--- config.mk ---
export PLATFORM = asap7
export DESIGN_NAME = rca_wrap
export DESIGN_NICKNAME = d
export VERILOG_FILES = /design/src/rtl/rca_pkg.sv /design/src/rtl/rca_full_adder.sv /design/src/rtl/rca_wrap.sv
export SDC_FILE = /design/constraint.sdc
export NUM_CORES = 1
export LEC_CHECK = 0
export BUFFER_PORTS_ARGS = -buffer_cell BUFx2_ASAP7_75t_R
export CORE_AREA = 3 3 7.1 7.3
export CORNER = BC
export DETAILED_ROUTE_END_ITERATION = 12
export DIE_AREA = 0 0 10.1 10.3
export GPL_ROUTABILITY_DRIVEN = 0
export PLACE_DENSITY = 0.59
export SLEW_MARGIN = 20
export SYNTH_ARGS = -nofsm -noshare
export SYNTH_HDL_FRONTEND = slang
export SYNTH_SLANG_ARGS = --single-unit
--- constraint.sdc ---
# times in ps, capacitances in fF
create_clock -name clk -period 195 [get_ports clk]
set_clock_uncertainty 5 [all_clocks]
set_input_delay 9.75 -clock clk [delete_from_list [all_inputs] [get_ports clk]]
set_output_delay 9.75 -clock clk [all_outputs]
set_load 1 [all_outputs]
--- src/rtl/rca_pkg.sv ---
// Shared width constant and result record for the registered ripple-carry adder.
package rca_pkg;

  localparam int RCA_N = 4;

  typedef struct packed {
    logic             cout;
    logic [RCA_N-1:0] sum;
  } rca_result_t;

endpackage

--- src/rtl/rca_full_adder.sv ---
// One-bit full adder cell used as a stage of the ripple chain.
module full_adder (
  input  logic a,
  input  logic b,
  input  logic ci,
  output logic s,
  output logic co
);

  logic p;

  assign p  = a ^ b;
  assign s  = p ^ ci;
  assign co = (a & b) | (ci & p);

endmodule

--- src/rtl/rca_wrap.sv ---
// N-bit ripple-carry adder built from full_adder cells, with the sum, carry-out,
// signed overflow and a valid flag captured into output registers.
module rca_wrap
  import rca_pkg::*;
#(
  parameter int N = RCA_N
) (
  input  logic         clk,
  input  logic         rst_n,
  input  logic [N-1:0] a,
  input  logic [N-1:0] b,
  input  logic         cin,
  input  logic         in_valid,
  output logic [N-1:0] sum,
  output logic         cout,
  output logic         ovf,
  output logic         out_valid
);

  logic [N:0]   c;
  logic [N-1:0] s;

  assign c[0] = cin;

  for (genvar i = 0; i < N; i++) begin : g_fa
    full_adder u_fa (
      .a  (a[i]),
      .b  (b[i]),
      .ci (c[i]),
      .s  (s[i]),
      .co (c[i+1])
    );
  end

  // Result registers only load on in_valid, so idle-cycle operands never reach them.
  always_ff @(posedge clk or negedge rst_n) begin
    if (!rst_n) begin
      sum       <= '0;
      cout      <= 1'b0;
      ovf       <= 1'b0;
      out_valid <= 1'b0;
    end else begin
      out_valid <= in_valid;
      if (in_valid) begin
        sum  <= s;
        cout <= c[N];
        ovf  <= c[N-1] ^ c[N];
      end
    end
  end

endmodule

# [Yosys cells after proc, flatten, opt, wreduce, memory -nomap -nowiden]
# Index checks and enable logic that the tools add are counted.
[totals] regBits=7 inputBits=12 word_cells=25
[op_classes] bitwise=21
[op_table] operator="1-bit bitwise XOR" count=9
[op_table] operator="1-bit AND" count=8
[op_table] operator="1-bit bitwise OR" count=4

# [Logic depth before layout (Yosys ltp)]
# Gate-level depths: netlist of the first run.
[logic_depth] depth_word=10 depth_mapped=7 ltp_nobuf=7

# [Cells and area by module]
# A second synthesis of the first run with hierarchy kept.
[unflattened] hier_cells=42 hier_area_um2=5.876
[modules_own_cells] module="rca_wrap" instances=1 cells_per_inst=30 area_per_inst_um2=4.476 seq_area_each_um2=2.654
[modules_own_cells] module="full_adder" instances=4 cells_per_inst=3 area_per_inst_um2=0.350 seq_area_each_um2=0.000

# [Worst setup path before layout of the first run]
# OpenSTA, ideal clock, no wires.
[synth_timing] path_kind="input to register" from="input port b[0]" to="register sum[3]" setup_ps=14.8 arrival_ps=135.3 setup_slack_ps=39.9 cell_stages=7 path_buffers=0 cell_sequence="FAx1 > INVx1 > FAx1 > FAx1 > INVx2 > FAx1 > AO21x1"
[synth_between] elab_chain_cells=8
[synth_rtl] element="start: declaration" line_no="rca_wrap.sv:11" text="input logic [N-1:0] b,"
[synth_rtl] element="1-bit bitwise XOR" line_no="rca_full_adder.sv:12" text="assign p = a ^ b;"
[synth_rtl] element="1-bit AND" line_no="rca_full_adder.sv:14" text="assign co = (a & b) | (ci & p);"
[synth_rtl] element="1-bit bitwise OR *" line_no="rca_full_adder.sv:14"
[synth_rtl] element="1-bit AND *" line_no="rca_full_adder.sv:14"
[synth_rtl] element="1-bit bitwise OR *" line_no="rca_full_adder.sv:14"
[synth_rtl] element="1-bit AND *" line_no="rca_full_adder.sv:14"
[synth_rtl] element="1-bit bitwise OR *" line_no="rca_full_adder.sv:14"
[synth_rtl] element="1-bit bitwise XOR *" line_no="rca_full_adder.sv:13" text="assign s = p ^ ci;"
[synth_rtl] element="net g_fa[3].u_fa.s" line_no="rca_full_adder.sv:6" text="output logic s,"
[synth_rtl] element="end signal: assignment" line_no="rca_wrap.sv:45" text="sum <= s;"
[synth_rtl] element="end: declaration" line_no="rca_wrap.sv:14" text="output logic [N-1:0] sum,"
# Mark *: on every way through the listed nets, which the timed path passes. The rest lies on a longest branch.
# A chain may end at the register's enable or synchronous reset.

# [Worst setup path in the final report of the first run]
# Ends and elaborated chain as after synthesis.

==> results.toml, run 1 <==
[hold_path]
min_path_type = "input port to flip-flop"
worstHoldStart = "in_valid"
min_path_cells = 2
min_to = "out_valid"

[synthesis]
synth_area_leaders = "DFFASRHQNx1 (48%), FAx1 (15%), INVx1 (7.9%), NOR2x1 (6.3%), AO21x1 (4.7%)"
synth_most_common_cell = "INVx1"
yosysWarnings = 1
syn_inst = 40
syn_avg_cell_area_um2 = 0.139
synth_area_um2 = 5.57
synth_cell_types = 12
ys_seq_area_share_pct = 47.6
ys_ff_latch = 7
ys_top_cells_by_count = "INVx1 (10), DFFASRHQNx1 (7), FAx1 (4), NOR2x1 (4)"
synth_ff_type = "DFFASRHQNx1"
ys_async_sr_fraction_pct = 100
synth_top_area_share_pct = 47.6
yosys.area.top_type = "DFFASRHQNx1"

[finish]
final_util_pct = 51.6
drive_gt1_share_pct = 45.1
final_area_um2 = 8.46
areaGrowthSynthToFinish_pct = 51.8
diodes = 0
nFillCells = 110
nets = 88

[cts]
clock_sinks = 7
cts_max_level = 1
numCtsBuffers = 3
clockBufferDepth = 2
cts_tree = "done"
cts_setup_buffers = 0
ctsRootBufferMaster = "BUFx2"
clk_latency_ps = 27
path_clk_slew_ps = 11

[timing]
min_period_ps = 150
period_share_pct = 76.7
setup_slack_ps = 45.4
drv_slew = 0
finalHoldViolCount = 0
fmax_ghz = 6.69
rsz0062_at_grt = "no"
setup_viol = 0
relSlewSlack_pct = 86.5
finalSetupTns_ps = 0
hold-worst-slack_ps = 1.79
tightest_slew_ps = 43.3

[detailed_routing]
wl_per_cell_um = 1.28
drc_errors = 0
viasPerCell = 4.03
drt_wl_total_um = 129
drtIter0Drc = 0
ant_nets = 0
firstDrtPassIters = 1
vias = 407

[placement]
port_buffers = 18
dp_slack_ps = 18.5
dpl_cell_area_um2 = 7.87
hpwl_um = 118

[power_and_ir_drop]
power.density_mw_per_mm2 = 18000
peakVddDrop_mv = 3.83
power.leakage_nw = 3.68

[global_route]
grt_max_degree = 15
grt_pass1_vias = 428
grtUsageTotal_pct = 1.62
grt_pass1_wl_um = 193
grt-ovfl-total = 0

[floorplan]
io_pins = 19
die_h_um = 10.3
start_util_pct = 34.0
chipWidth_um = 10.1
dieArea_um2 = 104
core_area_um2 = 16.4
fp-row-count = 15

[critical_path]
regToRegEndpoint = "ovf"
cp.required_ps = 203
critical_path_class = "input port to flip-flop"
reg2reg_depth = 2
cp.arrival_ps = 158
rrSetupSlack_ps = 107
r2r-start = "ovf"
cp-start-kind = "input port"
critPathMaxFanout = 2
crit_path_end_kind = "flip-flop"

[run]
maxCapViolCount = 0

[status]
outcome = "completed"
cells in the final DEF (no fill, tap or decap):
cell,synthesis,routed
AND4x1,2,2
AO21x1,3,3
BUFx2,0,26
DFFASRHQNx1,7,7
FAx1,4,4
INVx1,10,10
INVx2,3,3
NAND2x1,2,2
NOR2x1,4,4
OA21x2,2,2
OR3x2,1,1
TIEHIx1,1,7
layer usage:
metal	vias up	routed length, um	GRT usage, %
M3	21	51	2.41
M7	-	0	0
M1	161	-	-
M2	203	31	2.02
M5	4	25	2.58
M6	0	0	0
M4	18	20	1.30
what timing repair did:
action / in CTS / in global routing
endpoints found under the setup margin: 0 / 0
gates resized for setup: 0 / 0
hold buffers: 4 / 0
hold endpoints to repair: 8 / 0
state kept, by name (all words and copies together), names as in the netlist:
register,cells
cout,1
out_valid,1
ovf,1
sum,4
through the flow:
step | std cells | power, mW
after floorplan | 46 | 0.0883
after global placement | 93 | 0.106
after detailed placement | 93 | 0.107
after CTS | 101 | 0.154
after global routing | 101 | 0.159
final | 101 | 0.152
where the power goes:
part	leakage (nW)	internal [mW]	switching (mW)	total, mW
Combinational	2.68	0.0249	0.0227	0.0476
Clock	0.174	0.0270	0.0189	0.0459
Sequential	0.820	0.0543	0.00449	0.0588
Total	3.68	0.106	0.0461	0.152
how the worst max path moves through the flow:
stage | depth (start not counted) | from | end
detailed placement | 8 | b[0] | sum[3]
global placement | 8 | b[0] | sum[3]
CTS | 8 | b[0] | sum[3]
finish | 8 | b[0] | sum[3]
global route | 8 | b[0] | sum[3]
floorplan | 7 | b[0] | sum[3]
cell type report:
| cell class | instances | area, um^2 | area share, % |
|---|---|---|---|
| clock buffers | 4 | 0.292 | 3.45 |
| flip-flops and latches | 7 | 2.65 | 31.4 |
| well taps | 30 | 0.875 | 10.3 |
| tie cells | 7 | 0.306 | 3.62 |
| multi-input cells | 18 | 2.11 | 25.0 |
| inverters | 13 | 0.612 | 7.24 |
| repair buffers | 22 | 1.60 | 19.0 |
worst max-delay path: stages:
cell,delay [ps]
BUFx2,13
FAx1,17
INVx1,12
FAx1,21
FAx1,25
INVx2,12
FAx1,30
AO21x1,17
cell families (layout without fill, tap and decap cells):
group,count (synthesis),in the layout,share of synthesized area [%]
flip-flops,7,7,47.6
AO/OA/AOI/OAI,5,5,8.38
buffers and inverters,14,39,13.6
AND/OR/NAND/NOR,9,9,14.9
adder cells (fa/ha/maj),4,4,14.7
other,1,7,0.785
Power figures use the tool's default switching activity.
==> run 2, diff against run 1 <==
- PLACE_DENSITY: 0.59 -> 0.61
- clock period: 195 -> 130 ps (I/O delays scaled with it)
==> results.toml, run 2 (synthesized netlist as in run 1, its figures left out) <==
[hold_path]
min_path_type = "input port to flip-flop"
min_path_cells = 4

[placement]
port_buffers = 18
hpwl_um = 120
dp_slack_ps = -44.4

[cts]
clk_latency_ps = 27
cts_setup_buffers = 0
clock_sinks = 7
ctsRootBufferMaster = "BUFx2"
clockBufferDepth = 2
cts_max_level = 1
numCtsBuffers = 3
cts_tree = "done"
path_clk_slew_ps = 10

[floorplan]
dieArea_um2 = 104
io_pins = 19
start_util_pct = 34.0
fp-row-count = 15
die_h_um = 10.3
core_area_um2 = 16.4
chipWidth_um = 10.1

[timing]
finalHoldViolCount = 0
hold-worst-slack_ps = 3.42
tightest_slew_ps = 42.4
min_period_ps = 140
finalSetupTns_ps = -10.5
fmax_ghz = 7.16
setup_slack_ps = -9.67
rsz0062_at_grt = "yes"
relSlewSlack_pct = 86.8
period_share_pct = 107
setup_viol = 2
drv_slew = 0

[detailed_routing]
drt_wl_total_um = 132
drc_errors = 0
wl_per_cell_um = 1.29
viasPerCell = 3.94
ant_nets = 0
firstDrtPassIters = 2
drtIter0Drc = 11
vias = 402

[critical_path]
crit_buf_inv = 3
critical_path_class = "input port to flip-flop"
crit_chain = "BUFx6f > FAx1 > INVx1 > FAx1 > FAx1 > INVx2 > FAx1 > AO21x1"
crit_family = "adder cells"
cp.arrival_ps = 147
crit_path_end_kind = "flip-flop"
cp-start-kind = "input port"
critPathMostFrequentCell = "FAx1"
cp_slowest_cell = "FAx1"
max_stage_delay_ps = 27
rrSetupSlack_ps = 42
reg2reg_depth = 2
cp.required_ps = 138
worstSetupPathDepth = 8
critPathMaxFanout = 2

[global_route]
grtUsageTotal_pct = 1.77
grt_pass1_wl_um = 219
grt_pass1_vias = 474
grt-ovfl-total = 0
grt_max_degree = 15

[power_and_ir_drop]
power_uw = 232
power.density_mw_per_mm2 = 26600
power.leakage_nw = 3.94
peakVddDrop_mv = 5.25

[finish]
nFillCells = 110
areaGrowthSynthToFinish_pct = 56.5
largest_reg_flops = 4
final_cell_mix = "BUFx2 (24), INVx1 (10), DFFASRHQNx1 (7), TIEHIx1 (7)"
diodes = 0
drive_gt1_share_pct = 45.8
largest-register = "sum"
layout_commonest_cell = "BUFx2"
nets = 89

[status]
failed_checks = "negative setup slack"
outcome = "complete, but fails checks"

[run]
maxCapViolCount = 0
run 2: routing by layer:
metal  GRT usage, %  vias up  routed length, um
M1                -      163                  -
M2             2.16      199                 28
M3             3.12       23                 59
M4            0.982       17                 18
M5             2.62        0                 26
M6                0        0                  0
M7                0        -                  0
run 2: stage by stage:
stage / util, % / instance area [um^2] / instances
floorplan: - / 5.83 / 46
CTS: 53.0 / 8.69 / 102
detailed placement: 48.0 / 7.87 / 93
global route: 53.2 / 8.72 / 102
finish: 53.2 / 8.72 / 102
global placement: 48.0 / 7.87 / 93
run 2: final timing paths:
kind | end | start
max in group asynchronous | sum[0] | rst_n
setup / recovery | sum[3] | a[0]
hold reg to reg | sum[0] | sum[0]
min in group asynchronous | out_valid | rst_n
hold / removal | sum[0] | b[0]
setup reg to reg | ovf | ovf
run 2: what timing repair did:
item                                    4_1_cts  5_1_grt
endpoints found under the hold margin         8        0
hold buffers                                  5        0
resized for setup                             7        1
cloned                                        0        0
endpoints found under the setup margin        2        3
pin swaps                                     5        2
run 2: final cells by class:
| cell class | count | area (um^2) | share of cell area, % |
|---|---|---|---|
| Clock buffer | 4 | 0.292 | 3.34 |
| Multi-Input combinational cell | 18 | 2.11 | 24.2 |
| Sequential cell | 7 | 2.65 | 30.4 |
| Timing Repair Buffer | 23 | 1.87 | 21.4 |
| Inverter | 13 | 0.612 | 7.02 |
| Tie cell | 7 | 0.306 | 3.51 |
| Tap cell | 30 | 0.875 | 10.0 |
run 2: power breakdown:
part	total (mW)	internal (mW)	leakage [nW]	switching, mW
Combinational	0.0746	0.0401	2.94	0.0345
Sequential	0.0883	0.0815	0.820	0.00685
Clock	0.0688	0.0404	0.174	0.0283
Total	0.232	0.162	3.94	0.0697
run 2: worst reg2reg max path, stage by stage, from the launching register on:
cell	delay, ps
DFFASRHQNx1	44
NOR2x1	11
OR3x2	24
==> run 3, diff against run 2 <==
- GPL_TIMING_DRIVEN: unset -> 0
- TNS_END_PERCENT: unset -> 50
==> results.toml, run 3 (synthesized netlist as in run 1, its figures left out) <==
[floorplan]
start_util_pct = 34.0
fp-row-count = 15
chipWidth_um = 10.1
core_area_um2 = 16.4
die_h_um = 10.3
io_pins = 19
dieArea_um2 = 104

[finish]
diodes = 0
largest_reg_flops = 4
nets = 90
largest-register = "sum"
final_util_pct = 54.8
final_cell_mix = "BUFx2 (24), INVx1 (10), DFFASRHQNx1 (7), TIEHIx1 (7)"
layout_commonest_cell = "BUFx2"
drive_gt1_share_pct = 46.6
areaGrowthSynthToFinish_pct = 61.2

[critical_path]
crit_family = "adder cells"
cp.arrival_ps = 149
cp.required_ps = 138
crit_path_end_kind = "flip-flop"
regToRegEndpoint = "ovf"
crit_buf_inv = 3
critPathMaxFanout = 2
worstSetupPathDepth = 8
reg2reg_depth = 2
critPathMostFrequentCell = "FAx1"
critical_path_class = "input port to flip-flop"
crit_chain = "BUFx12f > FAx1 > INVx1 > FAx1 > FAx1 > INVx2 > FAx1 > AO21x1"
cp_slowest_cell = "FAx1"
max_stage_delay_ps = 28
r2r-start = "ovf"
rrSetupSlack_ps = 41
cp-start-kind = "input port"

[cts]
numCtsBuffers = 3
clk_latency_ps = 26
path_clk_slew_ps = 10
cts_tree = "done"
clockBufferDepth = 2
ctsRootBufferMaster = "BUFx2"
cts_setup_buffers = 0
clock_sinks = 7
cts_max_level = 1

[power_and_ir_drop]
power.leakage_nw = 4.20
power.density_mw_per_mm2 = 26000
power_uw = 233
peakVddDrop_mv = 5.39

[timing]
finalHoldViolCount = 0
period_share_pct = 108
drv_slew = 0
fmax_ghz = 7.09
hold-worst-slack_ps = 3.65
tightest_slew_ps = 40.8
relSlewSlack_pct = 87.2
min_period_ps = 141
rsz0062_at_grt = "yes"
setup_viol = 2
setup_slack_ps = -11.0

[detailed_routing]
drtIter0Drc = 7
ant_nets = 0
viasPerCell = 3.91
drt_wl_total_um = 126
vias = 403
drc_errors = 0
wl_per_cell_um = 1.22
firstDrtPassIters = 2

[global_route]
grt-ovfl-total = 0
grt_pass1_wl_um = 186
grt_util_m2_pct = 2.16
grt_pass1_vias = 399
use_m3_pct = 2.24
top_usage_layer = "M5"
grt_max_degree = 11
grtUsageTotal_pct = 1.55
m4_usage_pct = 1.30

[run]
maxCapViolCount = 0

[status]
failed_checks = "negative setup slack"
outcome = "complete, but fails checks"

[placement]
port_buffers = 18
hpwl_um = 117

[hold_path]
min_path_type = "input port to async pin"
==> run 3: cell count changes in the layout (fill, tap and decap cells not counted), sizes merged <==
cell and change:
BUF +1
==> run 3: routing by layer <==
metal,routed length [um],share of wire (%),up-vias
M3,50,40,23
M6,0,0,0
M1,-,-,165
M5,25,20,2
M2,29,23,199
M4,20,16,14
M7,0,0,-
==> run 3: what timing repair did <==
item / in CTS / in global routing
endpoints found under the setup margin: 3 / 3
pin swaps: 5 / 3
gates resized for setup: 7 / 2
hold buffers: 5 / 0
hold endpoints to repair: 8 / 0
==> run 3: worst min-delay path, delay by kind of cell <==
| kind | cells | cell delay (ps) |
|---|---|---|
| buffers and inverters | 4 | 51 |
==> run 3: area by class of cell <==
type,instances,area (um^2)
sequential,7,2.65
clock buffer,4,0.292
fill,111,7.42
inverter,13,0.612
buffer,1,0.146
tie,7,0.306
timing repair buffer,23,1.98
tap,30,0.875
multi-input combinational,18,2.11
==> run 3: how the worst max path moves through the flow <==
stage                     start      to
final                      a[0]  sum[3]
after global routing       a[0]  sum[3]
after CTS                  a[0]  sum[3]
after detailed placement   b[0]  sum[3]
after global placement     b[0]  sum[3]
after floorplan            b[0]  sum[3]
==> run 3: stage by stage <==
stage	setup slack [ps]	instances	cell area, um^2	TNS (ps)
CTS	-14.1	103	8.84	-18.9
global placement	-43.4	94	8.02	-127
finish	-11.0	103	8.98	-12.9
floorplan	-21.8	46	5.83	-41.6
detailed placement	-45.7	94	8.02	-134
global route	-15.9	103	8.98	-23.7
==> run 3: report_power, final <==
group,leakage [nW],switching (mW),internal [mW]
registers,0.820,0.00673,0.0815
logic,3.20,0.0346,0.0428
clock network,0.174,0.0272,0.0404
